**src/rtl/serial_alu_sequencer_if.sv**
```systemverilog
// Start/operand/result bundle for serial_alu_sequencer.
// The abort input exists only when SERIAL_ALU_ABORT_EN is defined.
interface serial_alu_sequencer_if #(
  parameter int WIDTH = 32
);
  logic             start;
  logic [1:0]       op;
  logic             binv;
  logic [WIDTH-1:0] a;
  logic [WIDTH-1:0] b;
`ifdef SERIAL_ALU_ABORT_EN
  logic             abort;
`endif
  logic             busy;
  logic             done;
  logic [WIDTH-1:0] result;
  logic             zero;
  logic             overflow;

  modport master (
`ifdef SERIAL_ALU_ABORT_EN
    output abort,
`endif
    output start, op, binv, a, b,
    input  busy, done, result, zero, overflow
  );

  modport slave (
`ifdef SERIAL_ALU_ABORT_EN
    input  abort,
`endif
    input  start, op, binv, a, b,
    output busy, done, result, zero, overflow
  );
endinterface

```
**src/rtl/serial_alu_sequencer.sv**
```systemverilog
// Bit-serial ALU: one slice step per clock, LSB first (and/or/add/sub/slt).
// Optional macro SERIAL_ALU_ABORT_EN adds an abort input that cancels a running operation.
module serial_alu_sequencer #(
  parameter int WIDTH = 32,
  parameter int CNT_W = $clog2(WIDTH)
) (
  input  logic                  clk,
  input  logic                  reset,
  serial_alu_sequencer_if.slave bus
);
  typedef enum logic [1:0] {S_IDLE, S_RUN, S_DONE} state_t;

  localparam logic [CNT_W-1:0] LAST = CNT_W'(WIDTH - 1);

  state_t           state_q;
  logic [WIDTH-1:0] a_q;
  logic [WIDTH-1:0] b_q;
  logic [WIDTH-2:0] sr_q;
  logic [1:0]       op_q;
  logic             binv_q;
  logic             carry_q;
  logic [CNT_W-1:0] cnt_q;
  logic             busy_q;
  logic             done_q;
  logic [WIDTH-1:0] result_q;
  logic             zero_q;
  logic             ovf_q;

  logic             sub_mode;
  logic             b_eff;
  logic             slice_bit;
  logic             slice_cout;
  logic [WIDTH-1:0] word_d;
  logic             v_d;
  logic [WIDTH-1:0] result_d;
  logic             ovf_d;
  logic             abort_run;

`ifdef SERIAL_ALU_ABORT_EN
  assign abort_run = bus.abort;
`else
  assign abort_run = 1'b0;
`endif

  // slt always subtracts; binv only matters for op=10
  assign sub_mode = (op_q == 2'b11) || ((op_q == 2'b10) && binv_q);
  assign b_eff    = b_q[0] ^ sub_mode;

  always_comb begin
    slice_bit  = 1'b0;
    slice_cout = 1'b0;
    case (op_q)
      2'b00: slice_bit = a_q[0] & b_q[0];
      2'b01: slice_bit = a_q[0] | b_q[0];
      default: begin
        slice_bit  = a_q[0] ^ b_eff ^ carry_q;
        slice_cout = (a_q[0] & b_eff) | (carry_q & (a_q[0] ^ b_eff));
      end
    endcase
  end

  // On the last step carry_q is the carry into the MSB
  assign word_d = {slice_bit, sr_q};
  assign v_d    = carry_q ^ slice_cout;

  always_comb begin
    result_d = word_d;
    ovf_d    = 1'b0;
    case (op_q)
      2'b10: ovf_d = v_d;
      2'b11: result_d = {{(WIDTH-1){1'b0}}, slice_bit ^ v_d};
      default: ;
    endcase
  end

  always_ff @(posedge clk) begin
    if (reset) begin
      state_q  <= S_IDLE;
      a_q      <= '0;
      b_q      <= '0;
      sr_q     <= '0;
      op_q     <= 2'b00;
      binv_q   <= 1'b0;
      carry_q  <= 1'b0;
      cnt_q    <= '0;
      busy_q   <= 1'b0;
      done_q   <= 1'b0;
      result_q <= '0;
      zero_q   <= 1'b1;
      ovf_q    <= 1'b0;
    end else begin
      done_q <= 1'b0;
      case (state_q)
        S_IDLE: begin
          if (bus.start) begin
            a_q     <= bus.a;
            b_q     <= bus.b;
            op_q    <= bus.op;
            binv_q  <= bus.binv;
            carry_q <= (bus.op == 2'b11) || ((bus.op == 2'b10) && bus.binv);
            cnt_q   <= '0;
            busy_q  <= 1'b1;
            state_q <= S_RUN;
          end
        end
        S_RUN: begin
          if (abort_run) begin
            busy_q  <= 1'b0;
            state_q <= S_IDLE;
          end else begin
            a_q     <= a_q >> 1;
            b_q     <= b_q >> 1;
            sr_q    <= word_d[WIDTH-1:1];
            carry_q <= slice_cout;
            cnt_q   <= cnt_q + CNT_W'(1);
            if (cnt_q == LAST) begin
              busy_q   <= 1'b0;
              done_q   <= 1'b1;
              result_q <= result_d;
              zero_q   <= (result_d == '0);
              ovf_q    <= ovf_d;
              state_q  <= S_DONE;
            end
          end
        end
        S_DONE:  state_q <= S_IDLE;
        default: state_q <= S_IDLE;
      endcase
    end
  end

  assign bus.busy     = busy_q;
  assign bus.done     = done_q;
  assign bus.result   = result_q;
  assign bus.zero     = zero_q;
  assign bus.overflow = ovf_q;
endmodule

```
**src/flat_wrapper.sv**
```systemverilog
// flat-port wrapper written by rule: the top's interface ports become plain ports
module serial_alu_sequencer_flat 
#(
  parameter int WIDTH = 32,
  parameter int CNT_W = $clog2(WIDTH)
)
  (clk, reset, bus_start, bus_op, bus_binv, bus_a, bus_b, bus_busy, bus_done, bus_result, bus_zero, bus_overflow);
  serial_alu_sequencer_if #(.WIDTH(WIDTH)) bus_i ();
  input  logic clk;
  input  logic reset;
  input wire logic [$bits(bus_i.start)-1:0] bus_start;
  input wire logic [$bits(bus_i.op)-1:0] bus_op;
  input wire logic [$bits(bus_i.binv)-1:0] bus_binv;
  input wire logic [$bits(bus_i.a)-1:0] bus_a;
  input wire logic [$bits(bus_i.b)-1:0] bus_b;
  output wire logic [$bits(bus_i.busy)-1:0] bus_busy;
  output wire logic [$bits(bus_i.done)-1:0] bus_done;
  output wire logic [$bits(bus_i.result)-1:0] bus_result;
  output wire logic [$bits(bus_i.zero)-1:0] bus_zero;
  output wire logic [$bits(bus_i.overflow)-1:0] bus_overflow;
  assign bus_i.start = bus_start;
  assign bus_i.op = bus_op;
  assign bus_i.binv = bus_binv;
  assign bus_i.a = bus_a;
  assign bus_i.b = bus_b;
  assign bus_busy = bus_i.busy;
  assign bus_done = bus_i.done;
  assign bus_result = bus_i.result;
  assign bus_zero = bus_i.zero;
  assign bus_overflow = bus_i.overflow;
  serial_alu_sequencer #(.WIDTH(WIDTH), .CNT_W(CNT_W)) u_core (.clk(clk), .reset(reset), .bus(bus_i));
endmodule
```
**config.mk**
```make
export PLATFORM = asap7
export DESIGN_NAME = serial_alu_sequencer_flat
export DESIGN_NICKNAME = d
export VERILOG_FILES = /design/src/rtl/serial_alu_sequencer_if.sv /design/src/rtl/serial_alu_sequencer.sv /design/src/flat_wrapper.sv
export SDC_FILE = /design/constraint.sdc
export NUM_CORES = 1
export LEC_CHECK = 0
export ABC_AREA = 1
export ABC_CLOCK_PERIOD_IN_PS = 730
export BUFFER_PORTS_ARGS = -buffer_cell BUFx2_ASAP7_75t_R
export CORE_UTILIZATION = 55
export CORNER = WC
export CTS_CLUSTER_SIZE = 25
export DETAILED_ROUTE_END_ITERATION = 7
export PLACE_DENSITY = 0.78
export SYNTH_ARGS = -nofsm -noshare
export SYNTH_HDL_FRONTEND = slang
export SYNTH_SLANG_ARGS = --single-unit
```
**constraint.sdc**
```tcl
# times in ps, capacitances in fF
create_clock -name clk -period 730 [get_ports clk]
set_input_delay 146 -clock clk [delete_from_list [all_inputs] [get_ports clk]]
set_output_delay 146 -clock clk [all_outputs]
set_load 5 [all_outputs]
```
# After elaboration in Yosys (flattened, before gate mapping)
# Cells that the tools add are included.
dict set report word_totals {
  reg_bits 142
  input_bits 70
  out_inout_bits 36
  word_cells 68
}
dict set report classes {
  add_sub_neg 1
  n_eq_ne 9
  n_mux 19
  n_bitwise 11
  n_reduce_logical 15
}
# cell count
set ops {}
lappend ops {{$pmux 32 s2} 2}
lappend ops {{$mux 32} 3}
lappend ops {{$logic_not 32->1} 1}
lappend ops {{$pmux 5 s2} 1}
lappend ops {{$eq 2x2->1 const B} 4}
lappend ops {{$reduce_and 2->1} 4}
lappend ops {{$mux 1} 6}
lappend ops {{$pmux 1 s2} 3}
lappend ops {{$add 5x1->5 const B} 1}
lappend ops {{$eq 5x5->1 const B} 1}
lappend ops {{$mux 5} 1}
lappend ops {{$xor 1x1->1} 5}
lappend ops {{$eq 2x1->1 const B} 2}
lappend ops {{$logic_not 2->1} 2}
lappend ops {{$mux 2} 2}
lappend ops {{$pmux 2 s2} 1}
lappend ops {{$reduce_or 2->1} 2}
lappend ops {{$and 1x1->1} 3}
lappend ops {{$reduce_and 3->1} 1}
lappend ops {{$logic_and 1x1->1} 2}
lappend ops {{$logic_or 1x1->1} 2}
lappend ops {{$ne 2x1->1 const B} 1}
lappend ops {{$ne 2x2->1 const B} 1}
lappend ops {{$or 1x1->1} 2}
lappend ops {{other kinds (2)} 2}

# Depth between registers and ports, before layout
# Gate-level depths: netlist of the first run.
dict set report depth {
  word_depth 12
  depth_mapped 11
  depth_no_buf 10
}

# Worst setup path before layout of the first run
# OpenSTA, ideal clock, no wires.
dict set report synth_timing {
  path_type {register -> register}
  from {register u_core.op_q[0]}
  to {register u_core.result_q[0] (netlist: u_core.bus.result[0])}
  setup_ps 28.2
  t_arrival_ps 498.0
  required_time_ps 701.8
  setup_slack_ps 203.8
  path_stages_with_launch 11
  n_path_buf 1
  synth_period_minus_slack_ps 526.2
  path_cell_list {DFFHQNx1 -> NOR2x1 -> BUFx2 -> AO21x1 -> XOR2x2 -> FAx1 -> OR2x2 -> OAI21x1 -> XOR2x2 -> OAI21x1 -> OA21x2}
}
dict set report synth_between {
  elab_chain_cells 11
  elab_cells_between_ends 18
  cone_classes {eq/ne (3); mux (3); bitwise (8); reduce/logical (4)}
}
# element line
set synth_lines {}
lappend synth_lines {{start: declaration} serial_alu_sequencer.sv:19} ;# logic [1:0] op_q;
lappend synth_lines {{start signal: assignment} serial_alu_sequencer.sv:98} ;# op_q <= bus.op;
lappend synth_lines {{$eq 2x2->1} serial_alu_sequencer.sv:46} ;# assign sub_mode = (op_q == 2'b11) || ((op_q == 2'b10) && binv_q);
lappend synth_lines {{$logic_and 1x1->1} serial_alu_sequencer.sv:46}
lappend synth_lines {{$logic_or 1x1->1} serial_alu_sequencer.sv:46}
lappend synth_lines {{$xor 1x1->1} serial_alu_sequencer.sv:47} ;# assign b_eff = b_q[0] ^ sub_mode;
lappend synth_lines {{$xor 1x1->1} {serial_alu_sequencer.sv:56, serial_alu_sequencer.sv:57}}
lappend synth_lines {{$and 1x1->1} serial_alu_sequencer.sv:57} ;# slice_cout = (a_q[0] & b_eff) | (carry_q & (a_q[0] ^ b_eff));
lappend synth_lines {{$or 1x1->1} serial_alu_sequencer.sv:57}
lappend synth_lines {{$mux 1} serial_alu_sequencer.sv:52} ;# case (op_q)
lappend synth_lines {{$xor 1x1->1} serial_alu_sequencer.sv:64} ;# assign v_d = carry_q ^ slice_cout;
lappend synth_lines {{$xor 1x1->1} serial_alu_sequencer.sv:71} ;# 2'b11: result_d = {{(WIDTH-1){1'b0}}, slice_bit ^ v_d};
lappend synth_lines {{$mux 32 (*)} serial_alu_sequencer.sv:69} ;# case (op_q)
lappend synth_lines {{end signal: assignment} serial_alu_sequencer.sv:119} ;# result_q <= result_d;
lappend synth_lines {{end: declaration} serial_alu_sequencer.sv:25} ;# logic [WIDTH-1:0] result_q;
# Mark *: on every way between the ends. The rest lies on a longest branch, timed or not.
# A chain may end at the register's enable or synchronous reset.

# Worst setup path after layout of the first run
dict set report layout_timing {
  from {register u_core.op_q[1]}
  to {register u_core.result_q[0] (netlist: u_core.bus.result[0])}
}
# Same word-level chain as after synthesis.

==> results of run 1 <==
area by class of cell:
| cell class | instances | area share, % |
|---|---|---|
| Clock buffer | 28 | 4.146 |
| Inverter | 84 | 3.457 |
| Sequential cell | 142 | 37.62 |
| Tap cell | 100 | 2.649 |
| Timing Repair Buffer | 119 | 8.173 |
| Clock inverter | 4 | 0.2649 |
| Multi-Input combinational cell | 493 | 43.69 |
state kept, by name (all words and copies together) (netlist names):
| name | cells |
|---|---|
| u_core.a_q | 32 |
| u_core.b_q | 32 |
| u_core.bus.result | 32 |
| u_core.sr_q | 31 |
| u_core.cnt_q | 5 |
| u_core.op_q | 2 |
| u_core.state_q | 2 |
| u_core.binv_q | 1 |
| u_core.bus.busy | 1 |
| u_core.bus.done | 1 |
| u_core.bus.overflow | 1 |
| u_core.bus.zero | 1 |
| u_core.carry_q | 1 |
cells by family (layout without fill, tap and decap cells):
kind of cell             Yosys count  count (layout)
buffers and inverters            208             235
AND/OR/NAND/NOR                  219             219
XOR/XNOR                           3               3
AO/OA/AOI/OAI                    270             270
adder cells (fa/ha/maj)            1               1
flip-flops                       142             142
power groups by stage:
stage               Clock (mW)  Combinational [mW]  Sequential [mW]
floorplan                    0              0.0716            0.212
global placement             0              0.0700            0.212
detailed placement           0              0.0705            0.212
CTS                      0.165              0.0708            0.207
global route             0.171              0.0747            0.207
finish                   0.163              0.0707            0.207
per-layer routing:
| layer | global-route usage (%) | vias up | routed length (µm) |
|---|---|---|---|
| M1 | - | 2741 | - |
| M2 | 19.04 | 3493 | 683 |
| M3 | 14.52 | 292 | 705 |
| M4 | 4.008 | 55 | 166 |
| M5 | 2.141 | 0 | 51 |
| M6 | 0 | 0 | 0 |
| M7 | 0 | - | 0 |
worst max path at each step:
stage / startpoint / to / slack, ps / depth (start not counted)
after detailed placement: bus_start / u_core.a_q[30] / 200 / 7
after global placement: bus_start / u_core.a_q[30] / 202 / 7
after CTS: u_core.op_q[1] / u_core.bus.result[0] / 231 / 9
after floorplan: u_core.op_q[0] / u_core.bus.result[0] / 204 / 10
final: u_core.op_q[1] / u_core.bus.result[0] / 228 / 9
after global routing: u_core.op_q[1] / u_core.bus.result[0] / 209 / 9
worst min-delay path, stage by stage:
cell	delay, ps
BUFx2	27
OAI21x1	12
AOI221x1	18
Yosys cell counts (all sizes together):
cell type and instances:
DFFHQN 142, BUF 124, AO21 105, NAND2 101, INV 84, NOR2 77, OA21 72, OA211 63
AND3 30, AOI21 11, OAI21 8, OAI22 7, AND2 4, AO22 3, NAND3 3, XOR2 3
AND4 2, AOI221 1, FA 1, NOR3 1, OR2 1
metrics by stage:
step	area, µm²	setup WS [ps]
floorplan	103.6	203.8
finish	110.1	228.4
global route	110.1	209.2
global placement	105.2	202.2
detailed placement	105.2	200.2
CTS	110.1	230.6
==> flow_summary.yaml, run 1 <==
run_status:
  outcome: "finished, final reports clean"
sta:
  tightest_slew_ps: 283.2
  finalCritPeriodShare_pct: 68.71
  rsz0062_at_grt: "no"
  finalSetupViolations: 0
  finClkSkew_ps: 8.100
  final_hold_viol_count: 0
  holdWs_ps: 62.75
  period_minus_slack_ps: 501.6
  relSlewSlack_pct: 11.51
  fin_setup_tns_ps: 0
  slew_viol_final: 0
  max_freq_mhz: 1994
critical_path:
  critical_path.top_delay_family: "compound AO/OA/AOI/OAI gates"
  path_cells: "INVx1 > AO21x1 > XOR2x2 > FAx1 > OR2x2 > OAI21x1 > XOR2x2 > OAI21x1 > OA21x2"
  crit_path_end_kind: "register"
  startpoint_type: "register"
  slowest_delay_ps: 90
  reg2reg_slack_ps: 228
  cp_num_buf_inv: 1
  rr_worst_depth: 9
  reg2reg_from: "u_core.op_q[1]"
  cp_max_fo: 5
  r2r-end: "u_core.bus.result[0]"
  path_class: "register to register"
  worstPathArrival_ps: 599
  crit_required_ps: 827
  crit_slowest_cell: "DFFHQNx1"
yosys:
  synth-adder-area-share_pct: 0.1970
  synth_top_area_share_pct: 39.95
  synth.area.top_cells: "DFFHQNx1 40%, AO21x1 8.8%, NAND2x1 8.4%, OA21x2 7.1%, OA211x2 7.1%"
  ys_types: 29
  synthesis.area_um2: 103.6
  synthCells: 843
  yosysTopAreaCell: "DFFHQNx1"
  synth_comb_area_leader: "compound AO/OA/AOI/OAI gates"
  synth_compound_gate_area_share_pct: 26.76
  synth_xor_area_share_pct: 0.4643
  synth_simple_gate_area_share_pct: 18.98
  ys_ff_latch: 142
  synth_nets: 914
  avgSynthCellArea_um2: 0.1229
  ys_seq_area_share_pct: 39.95
  yosys_warnings: 1
drt:
  wirelength_mm: 1.606
  via_per_inst: 6.785
  drt-initial-drc-count: 170
  drc: 0
  drtAntennaViolNets: 0
  wl_per_cell_um: 1.656
  drtPass1Iterations: 4
  vias: 6581
global_routing:
  grt_pass1_vias: 6046
  grt_max_degree: 94
  gr-total-overflow: 0
  grt_usage_pct: 8.063
  grt_pass1_wl_mm: 2.667
clock_network:
  cts_max_level: 4
  cts_buffers: 17
  clock_path_buffers: 2
  clk_pin_slew_ps: 22
  cts_tree: "built"
  ctsHoldBuffers: 0
  root_buffer: "BUFx4"
  post-cts-setup-buffers: 0
  clk_latency_ps: 122
  ctsResizeCount: 0
  cts_sinks: 142
placement:
  port_buffers: 105
  dp.cells: 938
  place.gp.congestion: 0.5246
  dp_hpwl_mm: 1.066
final_layout:
  final_common_cell: "DFFHQNx1"
  final_cell_mix: "142 x DFFHQNx1, 119 x BUFx2, 104 x AO21x1"
  final_core_utilization_pct: 59.68
  drive_gt1_share_pct: 34.71
  diodes: 0
  fin_nets: 928
  num-fill-cells: 985
  ff_latch_area_um2: 41.41
  multiInputGateArea_um2: 48.08
  stdcell_count: 970
  syn_to_final_growth_pct: 6.204
worst_hold_path:
  hold_path_class: "primary input to register"
  min_to: "u_core.carry_q"
  min_from: "bus_op[1]"
  whs_path_depth: 3
power:
  cellPowerDensity_nw_per_um2: 4006
  power.switching_mw: 0.1088
  p_int_mw: 0.3308
  pwr-share-comb_pct: 16.0
  p_leak_nw: 1337
  ir_drop_v: 0.001933
  pwr-share-seq_pct: 46.9
  netSwitchingFraction_pct: 24.68
  finalPower_mw: 0.4410
  p_clk_share_pct: 37.1
floorplan:
  core_um2: 184.4
  die_y_um: 15.73
  io_pins: 106
  die_width_um: 15.73
  num_rows: 50
  start_util_pct: 56.19
  die_area_um2: 247.3
job:
  drv_cap: 0
(Power assumes the default switching activity.)
==> run 2: changes to the inputs <==
- ABC_CLOCK_PERIOD_IN_PS: 730 -> 455
- CORE_UTILIZATION: 55 -> 53
- PLACE_DENSITY: 0.78 -> 0.79
- clock period: 730 -> 455 ps (I/O delays scaled with it)
==> flow_summary.yaml, run 2 (same netlist as run 1, synthesis figures left out) <==
critical_path:
  startpoint_type: "register"
  crit_required_ps: 554
  crit_path_end_kind: "register"
  cp_num_buf_inv: 0
  reg2reg_slack_ps: -2
  critPathLaunch: "u_core.op_q[1]"
  worstPathArrival_ps: 556
  critical_path.top_delay_family: "compound AO/OA/AOI/OAI gates"
  slowest_delay_ps: 90
  cp_max_fo: 3
  crit_slowest_cell: "DFFHQNx1"
  reg2reg_from: "u_core.op_q[1]"
  path_cells: "NOR2x1 > AO21x1 > XOR2x2 > FAx1 > OR2x2 > OAI21x1 > XOR2x2 > OAI21x1 > OA21x2"
  path_class: "register to register"
sta:
  finClkSkew_ps: 8.356
  finalSetupViolations: 1
  period_minus_slack_ps: 456.8
  finalCritPeriodShare_pct: 100.4
  rsz0062_at_grt: "yes"
  slew_viol_final: 0
  max_freq_mhz: 2189
  tightest_slew_ps: 116.0
  final_hold_viol_count: 0
  relSlewSlack_pct: 63.74
  fin_ws_ps: -1.787
  holdWs_ps: 9.865
floorplan:
  die_y_um: 15.98
  die_width_um: 15.98
  die_area_um2: 255.5
  core_um2: 191.8
  io_pins: 106
  start_util_pct: 54.02
  num_rows: 51
drt:
  drc: 0
  drtPass1Iterations: 4
  drt-initial-drc-count: 115
  wirelength_mm: 1.636
  via_per_inst: 6.572
  vias: 6519
  drtAntennaViolNets: 0
  wl_per_cell_um: 1.649
clock_network:
  clk_pin_slew_ps: 22
  cts_max_level: 4
  cts_tree: "built"
  cts_sinks: 142
  root_buffer: "BUFx4"
  cts_buffers: 17
  clk_latency_ps: 123
  clock_path_buffers: 2
final_layout:
  syn_to_final_growth_pct: 8.989
  drive_gt1_share_pct: 36.18
  final_cell_mix: "142 x DFFHQNx1, 123 x BUFx2, 104 x AO21x1"
  final_common_cell: "DFFHQNx1"
  diodes: 0
  final_cell_area_um2: 113.0
  fin_nets: 948
run_status:
  outcome: "complete, but fails checks"
  violations: "negative setup slack"
global_routing:
  grt_pass1_vias: 6259
  grt_usage_pct: 7.904
  grt-busiest-layer: "M2"
  grt_pass1_wl_mm: 2.742
  grtUsagem2_pct: 17.94
  use_m3_pct: 14.83
  m4_usage_pct: 3.281
  gr-total-overflow: 0
  grt_max_degree: 40
power:
  cellPowerDensity_nw_per_um2: 6597
  p_clk_share_pct: 39.9
  p_leak_nw: 1398
  power.switching_mw: 0.1836
  pwr-share-seq_pct: 44.4
  ir_drop_v: 0.002318
  netSwitchingFraction_pct: 24.64
  finalPower_mw: 0.7451
  pwr-share-comb_pct: 15.7
  p_int_mw: 0.5601
worst_hold_path:
  hold_path_class: "primary input to register"
  min_from: "bus_op[0]"
placement:
  port_buffers: 105
  place_ws_ps: -4.148
  placed_cell_area_um2: 107.2
  place.gp.congestion: 0.5323
  dp_hpwl_mm: 1.133
job:
  drv_cap: 0
## run 2: final timing paths
check,to,cells after the start
worst max register to register,u_core.bus.result[0],9
worst max-delay path,u_core.bus.result[0],9
worst min-delay path,u_core.op_q[0],2
worst min register to register,u_core.sr_q[0],1
## run 2: area by class of cell
class	count	area (µm²)
timing repair buffer	139	11.12
inverter	84	3.805
multi-input combinational	493	48.08
fill	1052	78.89
clock inverter	5	0.4374
sequential	142	41.41
tap	102	2.974
clock buffer	27	5.118
## run 2: metal layers
layer  vias up  wire length (µm)
M4          59               138
M7           -                 0
M6           0                 0
M5           0                55
M1        2781                 -
M3         259               753
M2        3420               688
## run 2: what timing repair did
item,in CTS,in global routing
setup buffers,1,1
hold buffers,0,1
hold endpoints to repair,0,2
pin swaps,1,4
endpoints found under the setup margin,1,2
gates resized for setup,0,1
## run 2: power groups by stage
stage / Sequential (mW) / Clock, mW / Combinational, mW
2_1_floorplan: 0.339 / 0 / 0.115
3_3_place_gp: 0.340 / 0 / 0.116
3_5_place_dp: 0.340 / 0 / 0.117
4_1_cts: 0.331 / 0.299 / 0.117
5_1_grt: 0.332 / 0.310 / 0.124
6_report: 0.331 / 0.297 / 0.117
## run 2: stage by stage
step	TNS [ps]	std cells	utilization [%]
floorplan	-110.0	843	-
global placement	0	957	55.86
detailed placement	-4.148	957	55.86
CTS	-2.163	990	58.79
global route	-22.48	992	58.88
finish	-1.787	992	58.88
==> run 3: changes to the inputs <==
- GPL_TIMING_DRIVEN: not set -> 0
==> flow_summary.yaml, run 3 (same netlist as run 1, synthesis figures left out) <==
run_status:
  outcome: "complete, but fails checks"
  violations: "negative setup slack"
clock_network:
  cts_buffers: 17
  clk_pin_slew_ps: 24
  root_buffer: "BUFx4"
  cts_tree: "built"
  cts_sinks: 142
  cts_max_level: 4
  clock_path_buffers: 2
  clk_latency_ps: 124
floorplan:
  die_area_um2: 255.5
  die_y_um: 15.98
  core_um2: 191.8
  start_util_pct: 54.02
  die_width_um: 15.98
  num_rows: 51
  io_pins: 106
sta:
  max_freq_mhz: 2049
  finalCritPeriodShare_pct: 107.3
  fin_ws_ps: -33.15
  slew_viol_final: 0
  final_hold_viol_count: 0
  period_minus_slack_ps: 488.1
  fin_setup_tns_ps: -52.04
  rsz0062_at_grt: "yes"
  tightest_slew_ps: 111.9
  finalSetupViolations: 2
  relSlewSlack_pct: 65.04
  finClkSkew_ps: 8.287
  holdWs_ps: 7.116
placement:
  placed_cell_area_um2: 114.3
  port_buffers: 104
  place.gp.congestion: 0.5294
  dp_hpwl_mm: 1.307
  place_ws_ps: -84.64
global_routing:
  grt_max_degree: 17
  grt_pass1_vias: 6735
  gr-total-overflow: 0
  grt_usage_pct: 8.747
  grt_pass1_wl_mm: 2.977
drt:
  drtPass1Iterations: 4
  wirelength_mm: 1.791
  drtAntennaViolNets: 0
  via_per_inst: 6.408
  drc: 0
  wl_per_cell_um: 1.646
  drt-initial-drc-count: 110
  vias: 6972
critical_path:
  crit_required_ps: 557
  crit_path_end_kind: "register"
  worstPathArrival_ps: 590
  startpoint_type: "register"
  cp_max_fo: 4
  path_class: "register to register"
job:
  drv_cap: 0
final_layout:
  final_cell_area_um2: 121.5
  fin_nets: 1044
  drive_gt1_share_pct: 42.39
  final_common_cell: "BUFx2"
  syn_to_final_growth_pct: 17.28
  diodes: 0
  final_cell_mix: "179 x BUFx2, 142 x DFFHQNx1, 104 x AO21x1"
  num-fill-cells: 1061
power:
  ir_drop_v: 0.002740
  p_leak_nw: 1578
  cellPowerDensity_nw_per_um2: 6775
worst_hold_path:
  hold_path_class: "primary input to register"
==> run 3: changes by cell type in the layout (fill, tap and decap cells not counted), moves of 4 or more <==
cell	change
BUFx2	+56
BUFx3	+40
BUFx24	+4
BUFx6f	-4
==> run 3: per-layer routing <==
metal  vias up  wire length [µm]  GRT usage (%)
M1        2973                 -              -
M2        3627               740          20.29
M3         308               828          16.48
M4          62               166          3.418
M5           2                54          2.715
M6           0                 0              0
M7           -                 0              0
==> run 3: critical path, stage by stage, from the launching register on <==
cell      delay (ps)
DFFHQNx1          88
BUFx3             42
INVx4             13
AO21x1            32
XOR2x2            46
FAx1              68
OR2x2             47
OAI21x1           19
XOR2x2            50
OAI21x1           23
OA21x2            39
==> run 3: final cells by class <==
cell class | instances | area [µm²] | area share [%]
clock buffers | 26 | 6.240 | 5.134
inverters | 84 | 3.747 | 3.083
plain buffers | 123 | 10.37 | 8.529
flip-flops and latches | 142 | 41.41 | 34.07
well taps | 102 | 2.974 | 2.447
multi-input cells | 493 | 48.08 | 39.56
repair buffers | 112 | 8.179 | 6.730
clock inverters | 6 | 0.5395 | 0.4439
==> run 3: final timing paths <==
| path | slack (ps) | cells after the start | startpoint | end |
|---|---|---|---|---|
| max | -33 | 10 | u_core.op_q[1] | u_core.bus.result[0] |
| min reg2reg | 81 | 1 | u_core.sr_q[0] | u_core.sr_q[0] |
| max reg2reg | -33 | 10 | u_core.op_q[1] | u_core.bus.result[0] |
| min | 7 | 2 | reset | u_core.bus.done |
==> run 3: through the flow <==
step           total power [mW]  std cells  utilization, %
3_3_place_gp             0.4735       1049           59.56
5_1_grt                  0.8429       1088           63.35
4_1_cts                  0.8262       1086           63.30
6_report                 0.8234       1088           63.35
2_1_floorplan            0.4538        843               -
3_5_place_dp             0.4742       1049           59.56
==> run 3: repair_timing <==
item | in CTS | in global routing
setup endpoints to repair | 4 | 5
pin swaps | 2 | 8
hold buffers | 0 | 1
gates resized for setup | 1 | 2
hold endpoints to repair | 0 | 1
setup buffers | 5 | 2
==> run 3: power by group <==
group	internal (mW)	leakage (nW)	switching [mW]
Clock	0.236	142	0.120
Sequential	0.317	387	0.0141
Combinational	0.0731	1050	0.0617
